File: config.mk
export PLATFORM = asap7
export DESIGN_NAME = decode_exec_stage
export DESIGN_NICKNAME = d
export VERILOG_FILES = /design/src/rtl/decode_exec_stage.sv
export SDC_FILE = /design/constraint.sdc
export NUM_CORES = 1
export LEC_CHECK = 0
export ABC_AREA = 1
export BUFFER_PORTS_ARGS = -buffer_cell BUFx2_ASAP7_75t_R
export CAP_MARGIN = 40
export CORE_ASPECT_RATIO = 1.2
export CORE_MARGIN = 1.2
export CORE_UTILIZATION = 45
export CORNER = TC
export CTS_CLUSTER_SIZE = 10
export DETAILED_ROUTE_END_ITERATION = 6
export GPL_ROUTABILITY_DRIVEN = 0
export GPL_TIMING_DRIVEN = 0
export MAX_ROUTING_LAYER = M5
export PLACE_DENSITY = 0.71
export SYNTH_ARGS = -nofsm -noshare
export SYNTH_HDL_FRONTEND = slang
export SYNTH_SLANG_ARGS = --single-unit
File: constraint.sdc
# times in ps, capacitances in fF
create_clock -name clk -period 420 [get_ports clk]
set_input_delay 63 -clock clk [delete_from_list [all_inputs] [get_ports clk]]
set_output_delay 63 -clock clk [all_outputs]
set_load 5 [all_outputs]
File: src/rtl/decode_exec_stage.sv
// Decodes a raw 32-bit instruction into exec-unit control and queues it with its PC in a small output FIFO.
// Latency: an accepted instruction is at the head one cycle later when the FIFO was empty. Outputs come from the head entry.
// Backpressure: in_ready is a registered !full. The head is held stable while out_valid && !out_ready. flush drops all entries.
module decode_exec_stage #(
    parameter int XLEN  = 32,
    parameter int M_EXT = 1,
    parameter int DEPTH = 2
) (
    input  logic            clk,
    input  logic            rst_n,
    input  logic            flush,
    input  logic            in_valid,
    output logic            in_ready,
    input  logic [31:0]     in_instr,
    input  logic [XLEN-1:0] in_pc,
    output logic            out_valid,
    input  logic            out_ready,
    output logic [3:0]      out_exec_op,
    output logic [1:0]      out_op1_sel,
    output logic            out_op2_sel,
    output logic            out_is_word,
    output logic            out_is_muldiv,
    output logic            out_illegal,
    output logic [XLEN-1:0] out_pc
);

    localparam int AW = $clog2(DEPTH);
    localparam int CW = AW + 1;

    localparam logic [6:0] OPC_OP        = 7'b0110011;
    localparam logic [6:0] OPC_OP_IMM    = 7'b0010011;
    localparam logic [6:0] OPC_OP_32     = 7'b0111011;
    localparam logic [6:0] OPC_OP_IMM_32 = 7'b0011011;
    localparam logic [6:0] OPC_BRANCH    = 7'b1100011;
    localparam logic [6:0] OPC_JAL       = 7'b1101111;
    localparam logic [6:0] OPC_AUIPC     = 7'b0010111;
    localparam logic [6:0] OPC_LUI       = 7'b0110111;
    localparam logic [6:0] OPC_JALR      = 7'b1100111;
    localparam logic [6:0] OPC_LOAD      = 7'b0000011;
    localparam logic [6:0] OPC_STORE     = 7'b0100011;
    localparam logic [6:0] OPC_SYSTEM    = 7'b1110011;
    localparam logic [6:0] OPC_MISC_MEM  = 7'b0001111;

    localparam logic [1:0] SEL1_REG  = 2'd0;
    localparam logic [1:0] SEL1_PC   = 2'd1;
    localparam logic [1:0] SEL1_ZERO = 2'd2;

    typedef struct packed {
        logic [3:0]      exec_op;
        logic [1:0]      op1_sel;
        logic            op2_sel;
        logic            is_word;
        logic            is_muldiv;
        logic            illegal;
        logic [XLEN-1:0] pc;
    } entry_t;

    logic [6:0] opc;
    logic [2:0] f3;
    logic [6:0] f7;
    assign opc = in_instr[6:0];
    assign f3  = in_instr[14:12];
    assign f7  = in_instr[31:25];

    // Register indices and immediates are not needed for exec control.
    logic unused_instr_bits;
    assign unused_instr_bits = ^{in_instr[24:15], in_instr[11:7]};

    logic [3:0] d_op;
    logic [1:0] d_op1;
    logic       d_op2;
    logic       d_word;
    logic       d_md;
    logic       d_bad;
    logic       shift_f3;
    entry_t     new_entry;

    // Instruction decode; any illegal outcome collapses all control fields to zero.
    always_comb begin
        d_op     = 4'b0000;
        d_op1    = SEL1_REG;
        d_op2    = 1'b0;
        d_word   = 1'b0;
        d_md     = 1'b0;
        d_bad    = 1'b0;
        shift_f3 = (f3 == 3'b001) || (f3 == 3'b101);
        if (in_instr[1:0] != 2'b11) begin
            d_bad = 1'b1;
        end else begin
            case (opc)
                OPC_OP, OPC_OP_32: begin
                    d_word = (opc == OPC_OP_32);
                    if (d_word && (XLEN != 64)) d_bad = 1'b1;
                    case (f7)
                        7'b0000000: begin
                            d_op = {1'b0, f3};
                            if (d_word && !(f3 == 3'b000 || shift_f3)) d_bad = 1'b1;
                        end
                        7'b0100000: begin
                            d_op = {1'b1, f3};
                            if (!(f3 == 3'b000 || f3 == 3'b101)) d_bad = 1'b1;
                        end
                        7'b0000001: begin
                            d_md = 1'b1;
                            d_op = {1'b0, f3};
                            if (M_EXT == 0) d_bad = 1'b1;
                            if (d_word && (f3 == 3'b001 || f3 == 3'b010 || f3 == 3'b011)) d_bad = 1'b1;
                        end
                        default: d_bad = 1'b1;
                    endcase
                end
                OPC_OP_IMM, OPC_OP_IMM_32: begin
                    d_word = (opc == OPC_OP_IMM_32);
                    d_op2  = 1'b1;
                    d_op   = {(f3 == 3'b101) & f7[5], f3};
                    if (d_word && (XLEN != 64)) d_bad = 1'b1;
                    if (d_word && !(f3 == 3'b000 || shift_f3)) d_bad = 1'b1;
                    if (f3 == 3'b001 && f7[6:1] != 6'b000000) d_bad = 1'b1;
                    if (f3 == 3'b101 && !(f7[6:1] == 6'b000000 || f7[6:1] == 6'b010000)) d_bad = 1'b1;
                    // Shamt bit 5 only exists for full-width RV64 shifts.
                    if (shift_f3 && f7[0] && (d_word || (XLEN != 64))) d_bad = 1'b1;
                end
                OPC_BRANCH, OPC_JAL, OPC_AUIPC: begin
                    d_op1 = SEL1_PC;
                    d_op2 = 1'b1;
                end
                OPC_LUI: begin
                    d_op1 = SEL1_ZERO;
                    d_op2 = 1'b1;
                end
                OPC_JALR, OPC_LOAD, OPC_STORE, OPC_SYSTEM, OPC_MISC_MEM: begin
                    d_op2 = 1'b1;
                end
                default: d_bad = 1'b1;
            endcase
        end
        new_entry         = '0;
        new_entry.pc      = in_pc;
        new_entry.illegal = d_bad;
        if (!d_bad) begin
            new_entry.exec_op   = d_op;
            new_entry.op1_sel   = d_op1;
            new_entry.op2_sel   = d_op2;
            new_entry.is_word   = d_word;
            new_entry.is_muldiv = d_md;
        end
    end

    entry_t          mem [DEPTH];
    logic [AW-1:0]   wr_ptr;
    logic [AW-1:0]   rd_ptr;
    logic [CW-1:0]   count;
    logic [CW-1:0]   count_next;
    logic            in_ready_q;
    logic            push;
    logic            pop;

    assign out_valid  = (count != '0);
    assign in_ready   = in_ready_q;
    assign push       = in_valid && in_ready_q && !flush;
    assign pop        = out_valid && out_ready;
    assign count_next = count + CW'(push) - CW'(pop);

    // FIFO state; in_ready is registered from the count the next cycle will see.
    always_ff @(posedge clk or negedge rst_n) begin
        if (!rst_n) begin
            wr_ptr     <= '0;
            rd_ptr     <= '0;
            count      <= '0;
            in_ready_q <= 1'b0;
            for (int i = 0; i < DEPTH; i++) mem[i] <= '0;
        end else if (flush) begin
            wr_ptr     <= '0;
            rd_ptr     <= '0;
            count      <= '0;
            in_ready_q <= 1'b1;
        end else begin
            if (push) begin
                mem[wr_ptr] <= new_entry;
                wr_ptr      <= wr_ptr + 1'b1;
            end
            if (pop) rd_ptr <= rd_ptr + 1'b1;
            count      <= count_next;
            in_ready_q <= (count_next != CW'(DEPTH));
        end
    end

    assign out_exec_op   = mem[rd_ptr].exec_op;
    assign out_op1_sel   = mem[rd_ptr].op1_sel;
    assign out_op2_sel   = mem[rd_ptr].op2_sel;
    assign out_is_word   = mem[rd_ptr].is_word;
    assign out_is_muldiv = mem[rd_ptr].is_muldiv;
    assign out_illegal   = mem[rd_ptr].illegal;
    assign out_pc        = mem[rd_ptr].pc;

endmodule

File: asap7_excerpts/config.mk
# Excerpt of asap7/config.mk
# A value set with ?= is a default, which the design's own settings replace.
export DONT_USE_CELLS          = *x1p*_ASAP7* *xp*_ASAP7*
export DONT_USE_CELLS          += SDF* ICG*
export IO_PLACER_H             ?= M4
export IO_PLACER_V             ?= M5
export MIN_ROUTING_LAYER       ?= M2
export MIN_CLK_ROUTING_LAYER   ?= M4
export MAX_ROUTING_LAYER       ?= M7
File: asap7_excerpts/tech.lef
# Excerpt of asap7/lef/asap7_tech_1x_201209.lef
LAYER M1
  TYPE ROUTING ;
  DIRECTION VERTICAL ;
  PITCH 0.036 ;
  WIDTH 0.018 ;
END M1
LAYER M2
  TYPE ROUTING ;
  DIRECTION HORIZONTAL ;
  WIDTH 0.018 ;
  PITCH 0.045 0.036 ;
END M2
LAYER M3
  TYPE ROUTING ;
  DIRECTION VERTICAL ;
  PITCH 0.036 ;
  WIDTH 0.018 ;
END M3
LAYER M4
  TYPE ROUTING ;
  DIRECTION HORIZONTAL ;
  PITCH 0.048 ;
  WIDTH 0.024 ;
END M4
LAYER M5
  TYPE ROUTING ;
  DIRECTION VERTICAL ;
  PITCH 0.048 ;
  WIDTH 0.024 ;
END M5
LAYER M6
  TYPE ROUTING ;
  DIRECTION HORIZONTAL ;
  PITCH 0.064 ;
  WIDTH 0.032 ;
END M6
LAYER M7
  TYPE ROUTING ;
  DIRECTION VERTICAL ;
  PITCH 0.064 ;
  WIDTH 0.032 ;
  TYPE ROUTING ;
  DIRECTION VERTICAL ;
END M7
# Excerpt of asap7/lef/asap7sc7p5t_28_R_1x_220121a.lef
SITE asap7sc7p5t
  CLASS CORE ;
  SIZE 0.054 BY 0.270 ;
END asap7sc7p5t
File: asap7_excerpts/setRC.tcl
# Excerpt of asap7/setRC.tcl
# Resistance in kohm and capacitance in fF, per um of wire. Final timing uses extracted values instead.
set_layer_rc -layer M2 -resistance 4.62311E-02 -capacitance 1.84542E-01
set_layer_rc -layer M3 -resistance 3.63251E-02 -capacitance 1.53955E-01
set_layer_rc -layer M4 -resistance 2.03083E-02 -capacitance 1.89434E-01
set_layer_rc -layer M5 -resistance 1.93005E-02 -capacitance 1.71593E-01
set_layer_rc -layer M6 -resistance 1.18619E-02 -capacitance 1.76146E-01
set_layer_rc -layer M7 -resistance 1.25311E-02 -capacitance 1.47030E-01
set_wire_rc -signal -resistance 3.23151E-02 -capacitance 1.73323E-01
set_wire_rc -clock -resistance 5.13971E-02 -capacitance 1.44549E-01
File: asap7_excerpts/cells.lib
/* Parts of the Liberty data used for synthesis and timing (excerpt, values as in the source).
   Cells: for some kinds of gate, the type with the most total area after synthesis (run 1). Some
   cells of the worst setup path after synthesis (run 1) are included. Delay tables are given for
   some arcs of that path. Where several tables fit an arc's edges, the slowest sets its delay;
   tables that set no delay on this path are left out. Units and nominal conditions, the same in
   each file, are given once. Other cells, attributes and tables are omitted. */
/* asap7/lib/NLDM/asap7sc7p5t_AO_RVT_TT_nldm_211120.lib.gz */
library (asap7sc7p5t_AO_RVT_TT_nldm_211120) {
  delay_model : table_lookup;
  capacitive_load_unit (1,ff);
  leakage_power_unit : "1pW";
  time_unit : "1ps";
  voltage_unit : "1V";
  nom_temperature : 25;
  nom_voltage : 0.7;
  operating_conditions (PVT_0P7V_25C) {
    process : 1;
    temperature : 25;
    voltage : 0.7;
  }
  cell (AO21x1_ASAP7_75t_R) {
    area : 0.08748;
    leakage_power () {
      value : 121.333;
    }
    pin (Y) {
      direction : output;
      function : "(A1 * A2) + (B)";
    }
    pin (A1) {
      direction : input;
      capacitance : 0.556025;
    }
    pin (A2) {
      direction : input;
      capacitance : 0.57002;
    }
    pin (B) {
      direction : input;
      capacitance : 0.570737;
    }
  }
}
/* asap7/lib/NLDM/asap7sc7p5t_INVBUF_RVT_TT_nldm_220122.lib.gz */
library (asap7sc7p5t_INVBUF_RVT_TT_nldm_211120) {
  lu_table_template (delay_template_7x7_x1) {
    variable_1 : input_net_transition;
    variable_2 : total_output_net_capacitance;
  }
  cell (BUFx2_ASAP7_75t_R) {
    area : 0.0729;
    leakage_power () {
      value : 136.426;
    }
    pin (Y) {
      direction : output;
      function : "A";
    }
    pin (A) {
      direction : input;
      capacitance : 0.534279;
    }
  }
  cell (INVx1_ASAP7_75t_R) {
    area : 0.04374;
    pin (Y) {
      direction : output;
      function : "!A";
      timing () {
        related_pin : "A";
        timing_sense : negative_unate;
        timing_type : combinational;
        cell_fall (delay_template_7x7_x1) {
          index_1 ("5, 10, 20, 40, 80, 160, 320");
          index_2 ("0.72, 1.44, 2.88, 5.76, 11.52, 23.04, 46.08");
          values ( \
            "6.00518, 8.39622, 13.0781, 22.4237, 41.1426, 78.379, 153.031", \
            "7.71302, 10.1596, 14.8368, 24.1492, 42.761, 80.0613, 154.617", \
            "10.1061, 13.3743, 18.4017, 27.697, 46.399, 83.5346, 158.105", \
            "13.269, 17.8226, 24.5832, 35.049, 53.655, 90.7296, 165.181", \
            "17.3575, 23.7179, 33.1966, 47.1425, 68.0362, 105.158, 179.514", \
            "22.5185, 31.2389, 44.3655, 63.7283, 92.1292, 134.491, 208.906", \
            "28.6074, 40.4989, 58.5851, 85.3283, 124.678, 182.428, 267.697" \
          );
        }
      }
    }
    pin (A) {
      direction : input;
      capacitance : 0.619928;
    }
  }
}
/* asap7/lib/NLDM/asap7sc7p5t_SEQ_RVT_TT_nldm_220123.lib */
library (asap7sc7p5t_SEQ_RVT_TT_nldm_220123) {
  cell (DFFASRHQNx1_ASAP7_75t_R) {
    area : 0.37908;
    leakage_power () {
      value : 288.555;
    }
    pin (QN) {
      direction : output;
      function : "IQN";
    }
    pin (CLK) {
      direction : input;
      capacitance : 0.462899;
    }
    pin (D) {
      direction : input;
      capacitance : 0.561679;
    }
    pin (RESETN) {
      direction : input;
      capacitance : 0.73979;
    }
    pin (SETN) {
      direction : input;
      capacitance : 1.07945;
    }
    ff (IQN,IQNN) {
      clear : "!SETN";
      clocked_on : "CLK";
      next_state : "!D";
      preset : "!RESETN";
    }
  }
}
/* asap7/lib/NLDM/asap7sc7p5t_SIMPLE_RVT_TT_nldm_211120.lib.gz */
library (asap7sc7p5t_SIMPLE_RVT_TT_nldm_211120) {
  lu_table_template (delay_template_7x7_x1) {
    variable_1 : input_net_transition;
    variable_2 : total_output_net_capacitance;
  }
  cell (AND2x2_ASAP7_75t_R) {
    area : 0.08748;
    leakage_power () {
      value : 149.786;
    }
    pin (Y) {
      direction : output;
      function : "(A * B)";
    }
    pin (A) {
      direction : input;
      capacitance : 0.483326;
    }
    pin (B) {
      direction : input;
      capacitance : 0.526322;
    }
  }
  cell (NAND3x1_ASAP7_75t_R) {
    area : 0.16038;
    pin (Y) {
      direction : output;
      function : "(!A) + (!B) + (!C)";
      timing () {
        related_pin : "A";
        timing_sense : negative_unate;
        timing_type : combinational;
        cell_rise (delay_template_7x7_x1) {
          index_1 ("5, 10, 20, 40, 80, 160, 320");
          index_2 ("0.72, 1.44, 2.88, 5.76, 11.52, 23.04, 46.08");
          values ( \
            "9.71966, 12.912, 18.8652, 30.5001, 53.3119, 98.8595, 189.72", \
            "11.3583, 14.5689, 20.5383, 32.164, 55.0743, 100.603, 191.537", \
            "14.7133, 18.0417, 23.9237, 35.6687, 58.6012, 104.261, 195.142", \
            "19.5648, 24.0707, 31.2752, 42.906, 65.9822, 111.641, 202.353", \
            "26.5567, 32.7135, 42.4809, 57.1738, 81.1488, 126.105, 217.32", \
            "37.1159, 45.3909, 58.5854, 78.8915, 109.682, 156.915, 247.111", \
            "53.4561, 64.2984, 82.1594, 109.106, 151.982, 214.241, 308.337" \
          );
        }
      }
    }
    pin (A) {
      direction : input;
      capacitance : 1.29358;
    }
    pin (B) {
      direction : input;
      capacitance : 1.26033;
    }
    pin (C) {
      direction : input;
      capacitance : 1.208;
    }
  }
  cell (NOR2x1_ASAP7_75t_R) {
    area : 0.08748;
    leakage_power () {
      value : 82.0628;
    }
    pin (Y) {
      direction : output;
      function : "(!A * !B)";
    }
    pin (A) {
      direction : input;
      capacitance : 1.00136;
    }
    pin (B) {
      direction : input;
      capacitance : 1.01718;
    }
  }
  cell (XNOR2x2_ASAP7_75t_R) {
    area : 0.16038;
    pin (Y) {
      direction : output;
      function : "(A * B) + (!A * !B)";
      timing () {
        related_pin : "B";
        timing_sense : positive_unate;
        timing_type : combinational;
        when : "A";
        cell_fall (delay_template_7x7_x1) {
          index_1 ("5, 10, 20, 40, 80, 160, 320");
          index_2 ("1.44, 2.88, 5.76, 11.52, 23.04, 46.08, 92.16");
          values ( \
            "26.1563, 29.7694, 35.6911, 45.9538, 65.1017, 102.7, 177.614", \
            "27.3931, 31.0147, 36.94, 47.2058, 66.3788, 103.943, 178.87", \
            "29.8218, 33.4497, 39.3716, 49.6352, 68.7913, 106.388, 181.294", \
            "34.4441, 38.0622, 43.961, 54.2293, 73.3185, 110.863, 185.761", \
            "41.6294, 45.4494, 51.6043, 62.0786, 81.3688, 118.93, 193.802", \
            "51.9193, 56.0497, 62.5573, 73.341, 92.7673, 130.675, 205.376", \
            "66.5433, 71.142, 78.1901, 89.4721, 109.164, 146.866, 221.877" \
          );
        }
      }
    }
    pin (A) {
      direction : input;
      capacitance : 0.972655;
    }
    pin (B) {
      direction : input;
      capacitance : 0.940348;
    }
  }
}
# [The excerpt's cells in the synthesized netlist (run 1)]
[synth_cell_usage] cell_type="DFFASRHQNx1" n=87 total_area_um2=32.980
[synth_cell_usage] cell_type="NOR2x1" n=103 total_area_um2=9.010
[synth_cell_usage] cell_type="AO21x1" n=82 total_area_um2=7.173
[synth_cell_usage] cell_type="AND2x2" n=37 total_area_um2=3.237
[synth_cell_usage] cell_type="BUFx2" n=19 total_area_um2=1.385
[synth_cell_usage] cell_type="NAND3x1" n=8 total_area_um2=1.283
[synth_cell_usage] cell_type="INVx1" n=28 total_area_um2=1.225
[synth_cell_usage] cell_type="XNOR2x2" n=1 total_area_um2=0.160
[synth_cell_usage] cell_type="other types (24)" n=123 total_area_um2=13.997
[synth_cell_usage] cell_type="total" n=488 total_area_um2=70.451

# [Slew, load and delay along the worst setup path after synthesis (run 1)]
# Ideal clock, no wire load.
[synth_path_start] path_kind="reg-to-reg" launch_clk_at_ps=0.0
[synth_arcs] cell_type="DFFASRHQNx1" arc="CLK to QN" edge_in_out="rise to fall" input_slew_ps=0.0 fanout=3 load_cap_fF=3.38 arc_delay_ps=67.8 t_out_ps=67.8
[synth_arcs] cell_type="NAND2x2" arc="A to Y" edge_in_out="fall to rise" input_slew_ps=41.4 fanout=3 load_cap_fF=6.08 arc_delay_ps=33.1 t_out_ps=101.0
[synth_arcs] cell_type="AND2x2" arc="B to Y" edge_in_out="rise to rise" input_slew_ps=39.1 fanout=3 load_cap_fF=2.20 arc_delay_ps=30.9 t_out_ps=131.9
[synth_arcs] cell_type="INVx1" arc="A to Y" edge_in_out="rise to fall" input_slew_ps=15.8 fanout=1 load_cap_fF=0.57 arc_delay_ps=8.5 t_out_ps=140.4
[synth_arcs] cell_type="AO21x1" arc="B to Y" edge_in_out="fall to fall" input_slew_ps=8.4 fanout=3 load_cap_fF=2.36 arc_delay_ps=28.1 t_out_ps=168.4
[synth_arcs] cell_type="XNOR2x2" arc="B to Y" edge_in_out="fall to fall" input_slew_ps=20.4 fanout=2 load_cap_fF=1.62 arc_delay_ps=30.4 t_out_ps=198.8
[synth_arcs] cell_type="OR2x2" arc="A to Y" edge_in_out="fall to fall" input_slew_ps=12.9 fanout=2 load_cap_fF=1.82 arc_delay_ps=26.3 t_out_ps=225.1
[synth_arcs] cell_type="NAND3x1" arc="A to Y" edge_in_out="fall to rise" input_slew_ps=12.5 fanout=1 load_cap_fF=0.56 arc_delay_ps=11.5 t_out_ps=236.6
[synth_path_end] arrival_time_ps=236.6 required_ps=392.8 setup_slack_ps=156.2

==> reports/metrics.cfg, run 1 <==
[run_status]
status = complete, no violations

[critical_path]
worstPathArrival_ps = 304
path_class = register to output port
rrSetupSlack_ps = 159
critPathLaunchType = register
crit_path_max_fanout = 10
cp.required_ps = 357
end_kind = output port

[sta]
post-route-min-period_ps = 367
finalHoldViolCount = 0
worst_pin_slew_ps = 131
drv_slew = 0
maxSlewHeadroom_pct = 59.2
hold_slack_ps = 13.2
max_freq_mhz = 2720
period_share_pct = 87.4
timing.setup.tns_ps = 0
setup_viol = 0
grt_setup_unrepaired = false
finClkSkew_ps = 4.34

[synth]
synth_comb_area_leader = simple AND/OR/NAND/NOR gates
yosys.area.top_type = DFFASRHQNx1
netlist_area_sq_um = 70.5
yosys_warnings = 1
synth_area_leaders = DFFASRHQNx1 47%, NOR2x1 13%, AO21x1 10%
ys_ff_latch = 87
synth_compound_area_share_pct = 21.0
yosysTopAreaCellShare_pct = 46.8
ys.flop_type = DFFASRHQNx1
synth_xor_area_share_pct = 0.455
ys_types = 32
synth_area_per_cell_sq_um = 0.144
yosys.area_share.simple_pct = 24.9
synthArstFlopShare_pct = 100
synth_adder_area_share_pct = 0
synth-seq-area-share_pct = 46.8
syn_inst = 488

[power_and_ir_drop]
p_leak_nw = 55.4
p_comb_share_pct = 52.7
power.density_mw_per_mm2 = 15400
netSwitchingPower_mw = 0.561
peakVddDrop_v = 0.00287
netSwitchingFraction_pct = 42.1
clock_power_share_pct = 11.2
internal_power_mw = 0.772
seqPwrFrac_pct = 36.1

[clock_network]
clk_pin_slew_worst_paths_ps = 25
cts_resized = 0
cts_made_buffers = 9
clock_sinks = 87
cts_buffer_depth = 2
h-tree-depth = 3
postCtsHoldBufs = 0
cts_setup_buffers = 0
cts_tree = built
clock_latency_ps = 64
clockRootBuffer = BUFx4

[grt]
grt_pass1_wl_mm = 2.35
overflow = 0
grt.busiest_layer = M2
gr-usage-m4_pct = 2.13
m2_usage_pct = 17.3
grt_pass1_vias = 4824
track_usage_pct = 10.5
m3_usage_pct = 17.0
grt_max_degree = 48

[floorplanning]
die_h_um = 16.1
die_area_sq_um = 223
start_util_pct = 46.0
core-area_sq_um = 153
die_w_um = 13.8
pin_count = 113
num_rows = 50

[route]
wl_m4_um = 117
num_vias = 4754
routedWlPerCell_um = 1.83
dr.first_iter.drc_count = 56
drc = 0
drtPass1Iterations = 2
wl_m3_um = 733
drt.antenna.violating_nets = 0
wl_m2_um = 509
viasPerCell = 6.05
wl_mm = 1.44

[job]
drv_cap = 0

[final_layout]
syn_to_final_growth_pct = 22.5
nets = 751
layout-drive-gt1-share_pct = 29.7
antennaDiodeCount = 0

[place]
place.port_buffers = 96
hpwl_mm = 1.09

[hold_path]
worstHoldPathType = input pin to asynchronous set/reset pin

## Yosys cell counts (2+ instances only)
| cell type | number |
|---|---|
| BUFx6f | 3 |
| AOI21x1 | 56 |
| AND2x2 | 37 |
| OR2x2 | 2 |
| INVx2 | 7 |
| NAND3x1 | 8 |
| OA21x2 | 3 |
| OAI21x1 | 4 |
| NOR2x2 | 2 |
| INVx3 | 2 |
| NOR3x1 | 4 |
| BUFx3 | 2 |
| BUFx2 | 19 |
| INVx1 | 28 |
| AO21x1 | 82 |
| NOR2x1 | 103 |
| NAND2x2 | 6 |
| BUFx12f | 3 |
| NAND2x1 | 14 |
| DFFASRHQNx1 | 87 |
| AND3x1 | 5 |
## final cells by class
class | count | area [sq um]
tie cells | 88 | 3.85
repair buffers | 97 | 7.45
clock inverters | 2 | 0.146
well taps | 100 | 2.92
flip-flops and latches | 87 | 33.0
fillers | 833 | 66.8
plain buffers | 27 | 2.78
multi-input cells | 333 | 32.6
clock buffers | 13 | 1.57
inverters | 39 | 1.97
## state kept, by name, summed over array words and instances, names as in the netlist
signal	count
count	2
in_ready	1
mem	82
rd_ptr	1
wr_ptr	1
## through the flow
| stage | power, mW | cell area [sq um] | cells | utilization, % | setup WS [ps] |
|---|---|---|---|---|---|
| after detailed placement | 1.19 | 84.6 | 771 | 55.2 | 121 |
| final | 1.33 | 86.3 | 786 | 56.4 | 52.9 |
| after global placement | 1.18 | 84.1 | 770 | 55.0 | 122 |
| after CTS | 1.34 | 86.3 | 786 | 56.4 | 48.6 |
| after global routing | 1.38 | 86.3 | 786 | 56.4 | 38.0 |
| after floorplan | 1.04 | 74.2 | 574 | - | 156 |
## final timing paths
path                          start         end  depth (start not counted)
max in group asynchronous     rst_n     mem[47]                          2
max                          rd_ptr  out_pc[30]                          4
max reg2reg                count[0]    count[1]                          7
min reg2reg                 mem[82]     mem[82]                          3
min                           rst_n     mem[22]                          1
min in group clk              flush    count[0]                          2
## worst max-delay path, cell delays in order, from the launching register on
cell and delay, ps:
DFFASRHQNx1 75, INVx1 52, BUFx2 59, AOI21x1 20
BUFx2 31
## power by group through the flow
stage                     combinational, mW  sequential [mW]  clock (mW)
final                                 0.702            0.481       0.149
after global routing                  0.735            0.489       0.160
after CTS                             0.708            0.482       0.153
after detailed placement              0.705            0.489           0
after global placement                0.698            0.486           0
after floorplan                       0.556            0.480           0
## metal layers
| metal | share of wire [%] | vias to the layer above |
|---|---|---|
| M1 | - | 1867 |
| M2 | 35 | 2578 |
| M3 | 51 | 248 |
| M4 | 8.1 | 61 |
| M5 | 5.2 | 0 |
| M6 | 0 | 0 |
| M7 | 0 | - |
## kinds of logic after synthesis
group                     after synthesis
AOI/OAI and AO/OA                     147
other                                   2
DFF                                    87
and+or+nand+nor                       184
buffers and inverters                  66
xor gates and xnor gates                2
## cells in the final DEF (no fill, tap or decap)
cell / Yosys / routed
NAND3x1: 8 / 8
OA21x2: 3 / 3
NOR2x1: 103 / 103
XOR2x2: 1 / 1
NAND2x1: 14 / 14
AND2x4: 1 / 1
BUFx10: 0 / 2
BUFx2: 19 / 115
AND4x2: 1 / 1
BUFx6f: 3 / 3
NOR2x2: 2 / 2
INVx1: 28 / 28
AOI211x1: 1 / 1
BUFx4: 0 / 9
AO21x1: 82 / 82
OR2x2: 2 / 2
INVx5: 1 / 1
BUFx12f: 3 / 3
AOI21x1: 56 / 56
INVx3: 2 / 4
BUFx3: 2 / 3
AO22x1: 1 / 1
NAND2x2: 6 / 6
AND3x1: 5 / 5
INVx2: 7 / 7
OR3x1: 1 / 1
BUFx24: 0 / 1
AND2x2: 37 / 37
OAI21x1: 4 / 4
TIEHIx1: 1 / 87
INVx4: 1 / 1
NOR3x1: 4 / 4
TIELOx1: 1 / 1
DFFASRHQNx1: 87 / 87
XNOR2x2: 1 / 1
BUFx8: 0 / 1
Power figures use the tool's default switching activity.
==> run 2: changes to the inputs <==
==> constraint.sdc (replaced) <==
# times in ps, capacitances in fF
create_clock -name clk -period 420 [get_ports clk]
set_input_delay 21 -clock clk [delete_from_list [all_inputs] [get_ports clk]]
set_output_delay 21 -clock clk [all_outputs]
set_load 5 [all_outputs]
==> run 2 against run 1 <==
Compared with the run above: global-route usage rose by 0.34 points; setup slack improved by 41 ps; clock power barely moved; critical path depth did not move; die area did not move; power grew 0.96%; utilization grew 3.4 points; first-iteration DRC count up 3.6%; clock skew shrank 0.079 ps; sequential power barely moved; design area grew 6.1%; critical path type unchanged.
==> reports/metrics.cfg, run 2 (synthesized netlist as in run 1, its figures left out) <==
[run_status]
status = complete, no violations

[grt]
grt_max_degree = 48  ; unchanged
overflow = 0  ; unchanged
grt.busiest_layer = M3
gr-usage-m4_pct = 1.95  ; -0.18 points
m2_usage_pct = 17.8  ; +0.53 points
grt_pass1_wl_mm = 2.46  ; +4.5%
m3_usage_pct = 18.1  ; +1.2 points
track_usage_pct = 10.9  ; +0.34 points
grt_pass1_vias = 5171  ; +7.2%

[final_layout]
multi_input_area_sq_um = 32.6  ; unchanged
biggestRegsByFlops = mem x82, count x2
fill_cells = 835  ; +0.24%
syn_to_final_growth_pct = 29.9
layout_commonest_cell = BUFx2
antennaDiodeCount = 0  ; unchanged
largest_register = mem
mostFrequentLayoutCells = 187 x BUFx2, 103 x NOR2x1, 87 x DFFASRHQNx1, 87 x TIEHIx1, 82 x AO21x1
largest_reg_flops = 82  ; unchanged
layout-drive-gt1-share_pct = 36.4  ; +6.7 points
nets = 823  ; +9.6%
regArea_sq_um = 33.0  ; unchanged

[sta]
grt_setup_unrepaired = false
finClkSkew_ps = 4.26  ; -0.0792 ps
drv_slew = 0  ; unchanged
timing.setup.tns_ps = 0  ; unchanged
worst_pin_slew_ps = 176  ; +45.7 ps
max_freq_mhz = 3070  ; +13%
post-route-min-period_ps = 326  ; -41.2 ps
setup_viol = 0  ; unchanged
period_share_pct = 77.6  ; -9.8 points
finalHoldViolCount = 0  ; unchanged
maxSlewHeadroom_pct = 44.9  ; -14 points
hold_slack_ps = 1.40  ; -11.8 ps

[clock_network]
clock_sinks = 87  ; unchanged
clock_latency_ps = 64  ; about the same
cts_tree = built
cts_buffer_depth = 2  ; unchanged
cts_setup_buffers = 0  ; unchanged
h-tree-depth = 3  ; unchanged
clockRootBuffer = BUFx4
cts_resized = 0  ; unchanged
clk_pin_slew_worst_paths_ps = 24  ; about the same
cts_made_buffers = 9  ; unchanged

[floorplanning]
die_w_um = 13.8  ; unchanged
core-area_sq_um = 153  ; unchanged
die_h_um = 16.1  ; unchanged
die_area_sq_um = 223  ; unchanged
start_util_pct = 46.0  ; unchanged
num_rows = 50  ; unchanged
pin_count = 113  ; unchanged

[route]
num_vias = 5115  ; +7.6%
drtPass1Iterations = 2  ; unchanged
drc = 0  ; unchanged
drt.antenna.violating_nets = 0  ; unchanged
viasPerCell = 5.96  ; -1.4%
routedWlPerCell_um = 1.72  ; -5.6%
dr.first_iter.drc_count = 58  ; +3.6%
wl_mm = 1.48  ; +3.0%

[hold_path]
worstHoldPathType = input pin to asynchronous set/reset pin

[place]
hpwl_mm = 1.09  ; unchanged
place.port_buffers = 96  ; unchanged

[critical_path]
crit_path_max_fanout = 10  ; unchanged
cp.required_ps = 399  ; +42 ps
path_class = register to output port
critPathLaunchType = register
crit_path_start = rd_ptr
worstPathArrival_ps = 305  ; about the same
r2r-start = count[0]
end_kind = output port

[power_and_ir_drop]
seqPwrFrac_pct = 35.8  ; -0.3 points
netSwitchingFraction_pct = 42.0  ; -0.080 points
clock_power_share_pct = 11.1  ; about the same
peakVddDrop_v = 0.00288  ; +0.20%
netSwitchingPower_mw = 0.565  ; +0.77%
power.density_mw_per_mm2 = 14700  ; -4.8%
p_leak_nw = 60.4  ; +8.9%
p_comb_share_pct = 53.1  ; +0.4 points
internal_power_mw = 0.780  ; +1.1%

[job]
drv_cap = 0  ; unchanged

## run 2: changes by cell type in the layout (fill, tap and decap cells not counted), sizes merged
cell  previous run  this run
BUF            137       209
## run 2: area by class of cell
type,count,area share (%)
tie cells,88,4.20
plain buffers,27,3.04
clock inverters,2,0.159
repair buffers,169,13.9
flip-flops and latches,87,36.0
multi-input cells,333,35.6
inverters,39,2.15
clock buffers,13,1.72
well taps,100,3.19
## run 2: timing repair
| action | in CTS | in global routing |
|---|---|---|
| setup endpoints to repair | 0 | 0 |
| hold endpoints to repair | 109 | 1 |
| hold buffers | 71 | 1 |
## run 2: final timing paths
check / to / slack (ps) / depth (start not counted)
hold / removal: mem[60] / 1 / 4
hold reg to reg: mem[82] / 69 / 3
max in group asynchronous: mem[42] / 341 / 4
min in group clk: wr_ptr / 5 / 4
setup reg to reg: count[1] / 159 / 7
setup / recovery: out_pc[1] / 94 / 4
## run 2: power by group through the flow
stage / combinational, mW / clock [mW] / sequential (mW)
after floorplan: 0.556 / 0 / 0.480
after global placement: 0.698 / 0 / 0.486
after detailed placement: 0.705 / 0 / 0.489
after CTS: 0.720 / 0.153 / 0.482
after global routing: 0.747 / 0.160 / 0.489
final: 0.714 / 0.150 / 0.481
## run 2: layer usage
layer  wire [um]  part of all wire, %
M3           781                   53
M7             0                    0
M4           119                  8.0
M6             0                    0
M5            61                  4.1
M2           516                   35
## run 2: stage by stage
stage	power (mW)	util (%)	setup slack, ps	area (sq um)	instances
after detailed placement	1.19	55.2	159	84.6	771
after global routing	1.40	59.8	80.0	91.5	858
final	1.35	59.8	94.1	91.5	858
after CTS	1.35	59.8	90.6	91.5	857
after floorplan	1.04	-	156	74.2	574
after global placement	1.18	55.0	163	84.1	770
## run 2: critical path: stages, from the launching register on
cell and delay (ps):
DFFASRHQNx1 75, INVx1 52, BUFx2 59, AOI21x1 20, BUFx2 32
==> run 3: changes to the inputs <==
- clock period: 420 -> 320 ps (I/O delays scaled with it)
==> run 3 against run 2 <==
Compared with the run above: routed wire length rose by 0.14%; critical path depth grew 1; highest routed layer unchanged; sequential power up 31%; utilization is 0.26 points higher; count of clock-buffer cells in the layout unchanged; critical path type unchanged; sequential cell count did not move; clock skew up 0.051 ps; first-iteration DRC count is the same; die area unchanged; via count up 0.41%; power up 32%; design area rose by 0.43%.
==> reports/metrics.cfg, run 3 (synthesized netlist as in run 1, its figures left out) <==
[run_status]
status = complete, no violations

[grt]
m2_usage_pct = 17.8  ; unchanged
grt_pass1_vias = 5192  ; +0.41%
overflow = 0  ; unchanged
gr-usage-m4_pct = 2.02  ; +0.070 points
m3_usage_pct = 18.1  ; about the same
track_usage_pct = 10.9  ; +0.028 points
grt_pass1_wl_mm = 2.47  ; +0.33%
grt.busiest_layer = M3
grt_max_degree = 48  ; unchanged

[sta]
finClkSkew_ps = 4.31  ; +0.0511 ps
maxSlewHeadroom_pct = 44.2  ; -0.70 points
grt_setup_unrepaired = false
max_freq_mhz = 3280
period_share_pct = 95.4
drv_slew = 0  ; unchanged
setup_viol = 0  ; unchanged
worst_pin_slew_ps = 179  ; +2.25 ps
timing.setup.tns_ps = 0  ; unchanged
post-route-min-period_ps = 305
finalHoldViolCount = 0  ; unchanged

[job]
drv_cap = 0  ; unchanged

[clock_network]
clock_latency_ps = 64  ; about the same
clockRootBuffer = BUFx4
clock_sinks = 87  ; unchanged
clk_pin_slew_worst_paths_ps = 24  ; about the same
cts_made_buffers = 9  ; unchanged
cts_buffer_depth = 2  ; unchanged
h-tree-depth = 3  ; unchanged
cts_tree = built

[final_layout]
largest_reg_flops = 82  ; unchanged
antennaDiodeCount = 0  ; unchanged
syn_to_final_growth_pct = 30.5
biggestRegsByFlops = mem x82, count x2
mostFrequentLayoutCells = 191 x BUFx2, 103 x NOR2x1, 87 x DFFASRHQNx1, 87 x TIEHIx1, 82 x AO21x1
layout_commonest_cell = BUFx2
final_cells = 863  ; +0.58%
nets = 828  ; +0.61%
layout-drive-gt1-share_pct = 37.0  ; +0.55 points
largest_register = mem

[power_and_ir_drop]
internal_power_mw = 1.03  ; +32%
netSwitchingFraction_pct = 42.0  ; about the same
seqPwrFrac_pct = 35.7  ; about the same
p_leak_nw = 60.9  ; +0.83%
clock_power_share_pct = 11.1  ; about the same
netSwitchingPower_mw = 0.743  ; +32%
peakVddDrop_v = 0.00379  ; +31%
power.density_mw_per_mm2 = 19300  ; +31%
p_comb_share_pct = 53.2  ; about the same

[place]
hpwl_mm = 1.09  ; unchanged
dp_cells = 771  ; unchanged
place.port_buffers = 96  ; unchanged

[critical_path]
crit_path_max_fanout = 10  ; unchanged
slowest_stage = DFFASRHQNx1
end_kind = output port
r2r-start = count[0]
r2r-end = count[1]
critPathLaunchType = register
worstPathArrival_ps = 289  ; -16 ps
crit_buf_inv = 3  ; unchanged
critPathTopFamily = buffers and inverters
cp.required_ps = 304  ; -95 ps
worstRegToRegCells = 7  ; unchanged
path_common_cell = BUFx2
path_class = register to output port
rrSetupSlack_ps = 59  ; -100 ps
cpPeakStageDelay_ps = 75  ; about the same
crit_chain = BUFx2 > BUFx2 > AND2x2 > AOI21x1 > BUFx2

[hold_path]
worstHoldPathType = input pin to register
whs_path_depth = 5
min-delay-start = in_instr[12]
hold_path_end = mem[38]

[floorplanning]
pin_count = 113  ; unchanged
start_util_pct = 46.0  ; unchanged
num_rows = 50  ; unchanged
die_area_sq_um = 223  ; unchanged
die_h_um = 16.1  ; unchanged
core-area_sq_um = 153  ; unchanged
die_w_um = 13.8  ; unchanged

[route]
wl_m2_um = 518  ; +0.39%
drt.antenna.violating_nets = 0  ; unchanged
viasPerCell = 5.95  ; -0.17%
wl_m3_um = 783  ; +0.26%
dr.first_iter.drc_count = 58  ; unchanged
drtPass1Iterations = 2  ; unchanged
wl_mm = 1.48  ; +0.14%
num_vias = 5136  ; +0.41%
drc = 0  ; unchanged
wl_m4_um = 116  ; -2.5%
routedWlPerCell_um = 1.72  ; -0.44%

## run 3: cell count changes in the layout (fill, tap and decap cells not counted), sizes merged
cell / delta
BUF: +5
## run 3: power by group through the flow
stage	registers [mW]	logic, mW	clock network (mW)
6_report	0.632	0.942	0.197
5_1_grt	0.641	0.986	0.210
4_1_cts	0.633	0.947	0.200
3_5_place_dp	0.642	0.926	0
3_3_place_gp	0.638	0.916	0
2_1_floorplan	0.630	0.729	0
## run 3: how the worst max path moves through the flow
stage | start | end | slack, ps | depth (start not counted)
final | rd_ptr | out_pc[26] | 15 | 5
after global routing | rd_ptr | out_pc[26] | 5 | 5
after CTS | rd_ptr | out_pc[26] | 8 | 5
after detailed placement | count[0] | in_ready | 59 | 7
after global placement | count[0] | in_ready | 63 | 7
after floorplan | count[0] | in_ready | 56 | 7
## run 3: stage by stage
stage | hold slack, ps | cell area, sq um | worst slack [ps] | util (%) | total power [mW]
floorplan | -5.16 | 74.2 | 56.2 | - | 1.36
detailed placement | 39.1 | 84.6 | 59.1 | 55.2 | 1.57
CTS | 1.24 | 91.9 | 7.65 | 60.0 | 1.78
finish | 2.29 | 91.9 | 14.7 | 60.1 | 1.77
global placement | 39.2 | 84.1 | 62.5 | 55.0 | 1.55
global route | 0.339 | 91.9 | 4.86 | 60.1 | 1.84
## run 3: layer usage
metal / vias up / share of wire [%]
M7: - / 0
M1: 2021 / -
M6: 0 / 0
M5: 0 / 4.2
M3: 275 / 53
M2: 2783 / 35
M4: 57 / 7.8
## run 3: worst reg2reg max path, delay by kind of cell, from the launching register on
kind / cells / stage delay, ps
AOI/OAI and AO/OA: 1 / 30
DFF: 1 / 77
buffers and inverters: 1 / 9
and+or+nand+nor: 4 / 97
xor gates and xnor gates: 1 / 35
## run 3: final cells by class
class | instances | area [sq um]
plain buffers | 27 | 2.78
clock buffers | 13 | 1.57
clock inverters | 2 | 0.146
fillers | 836 | 61.1
inverters | 39 | 1.98
multi-input cells | 333 | 32.6
flip-flops and latches | 87 | 33.0
well taps | 100 | 2.92
tie cells | 88 | 3.85
repair buffers | 174 | 13.1
## run 3: timing repair
| action | in CTS | in global routing |
|---|---|---|
| hold buffers | 76 | 0 |
| endpoints found under the setup margin | 9 | 7 |
| setup buffers | 0 | 1 |
| hold endpoints to repair | 111 | 0 |
| gates resized for setup | 1 | 0 |
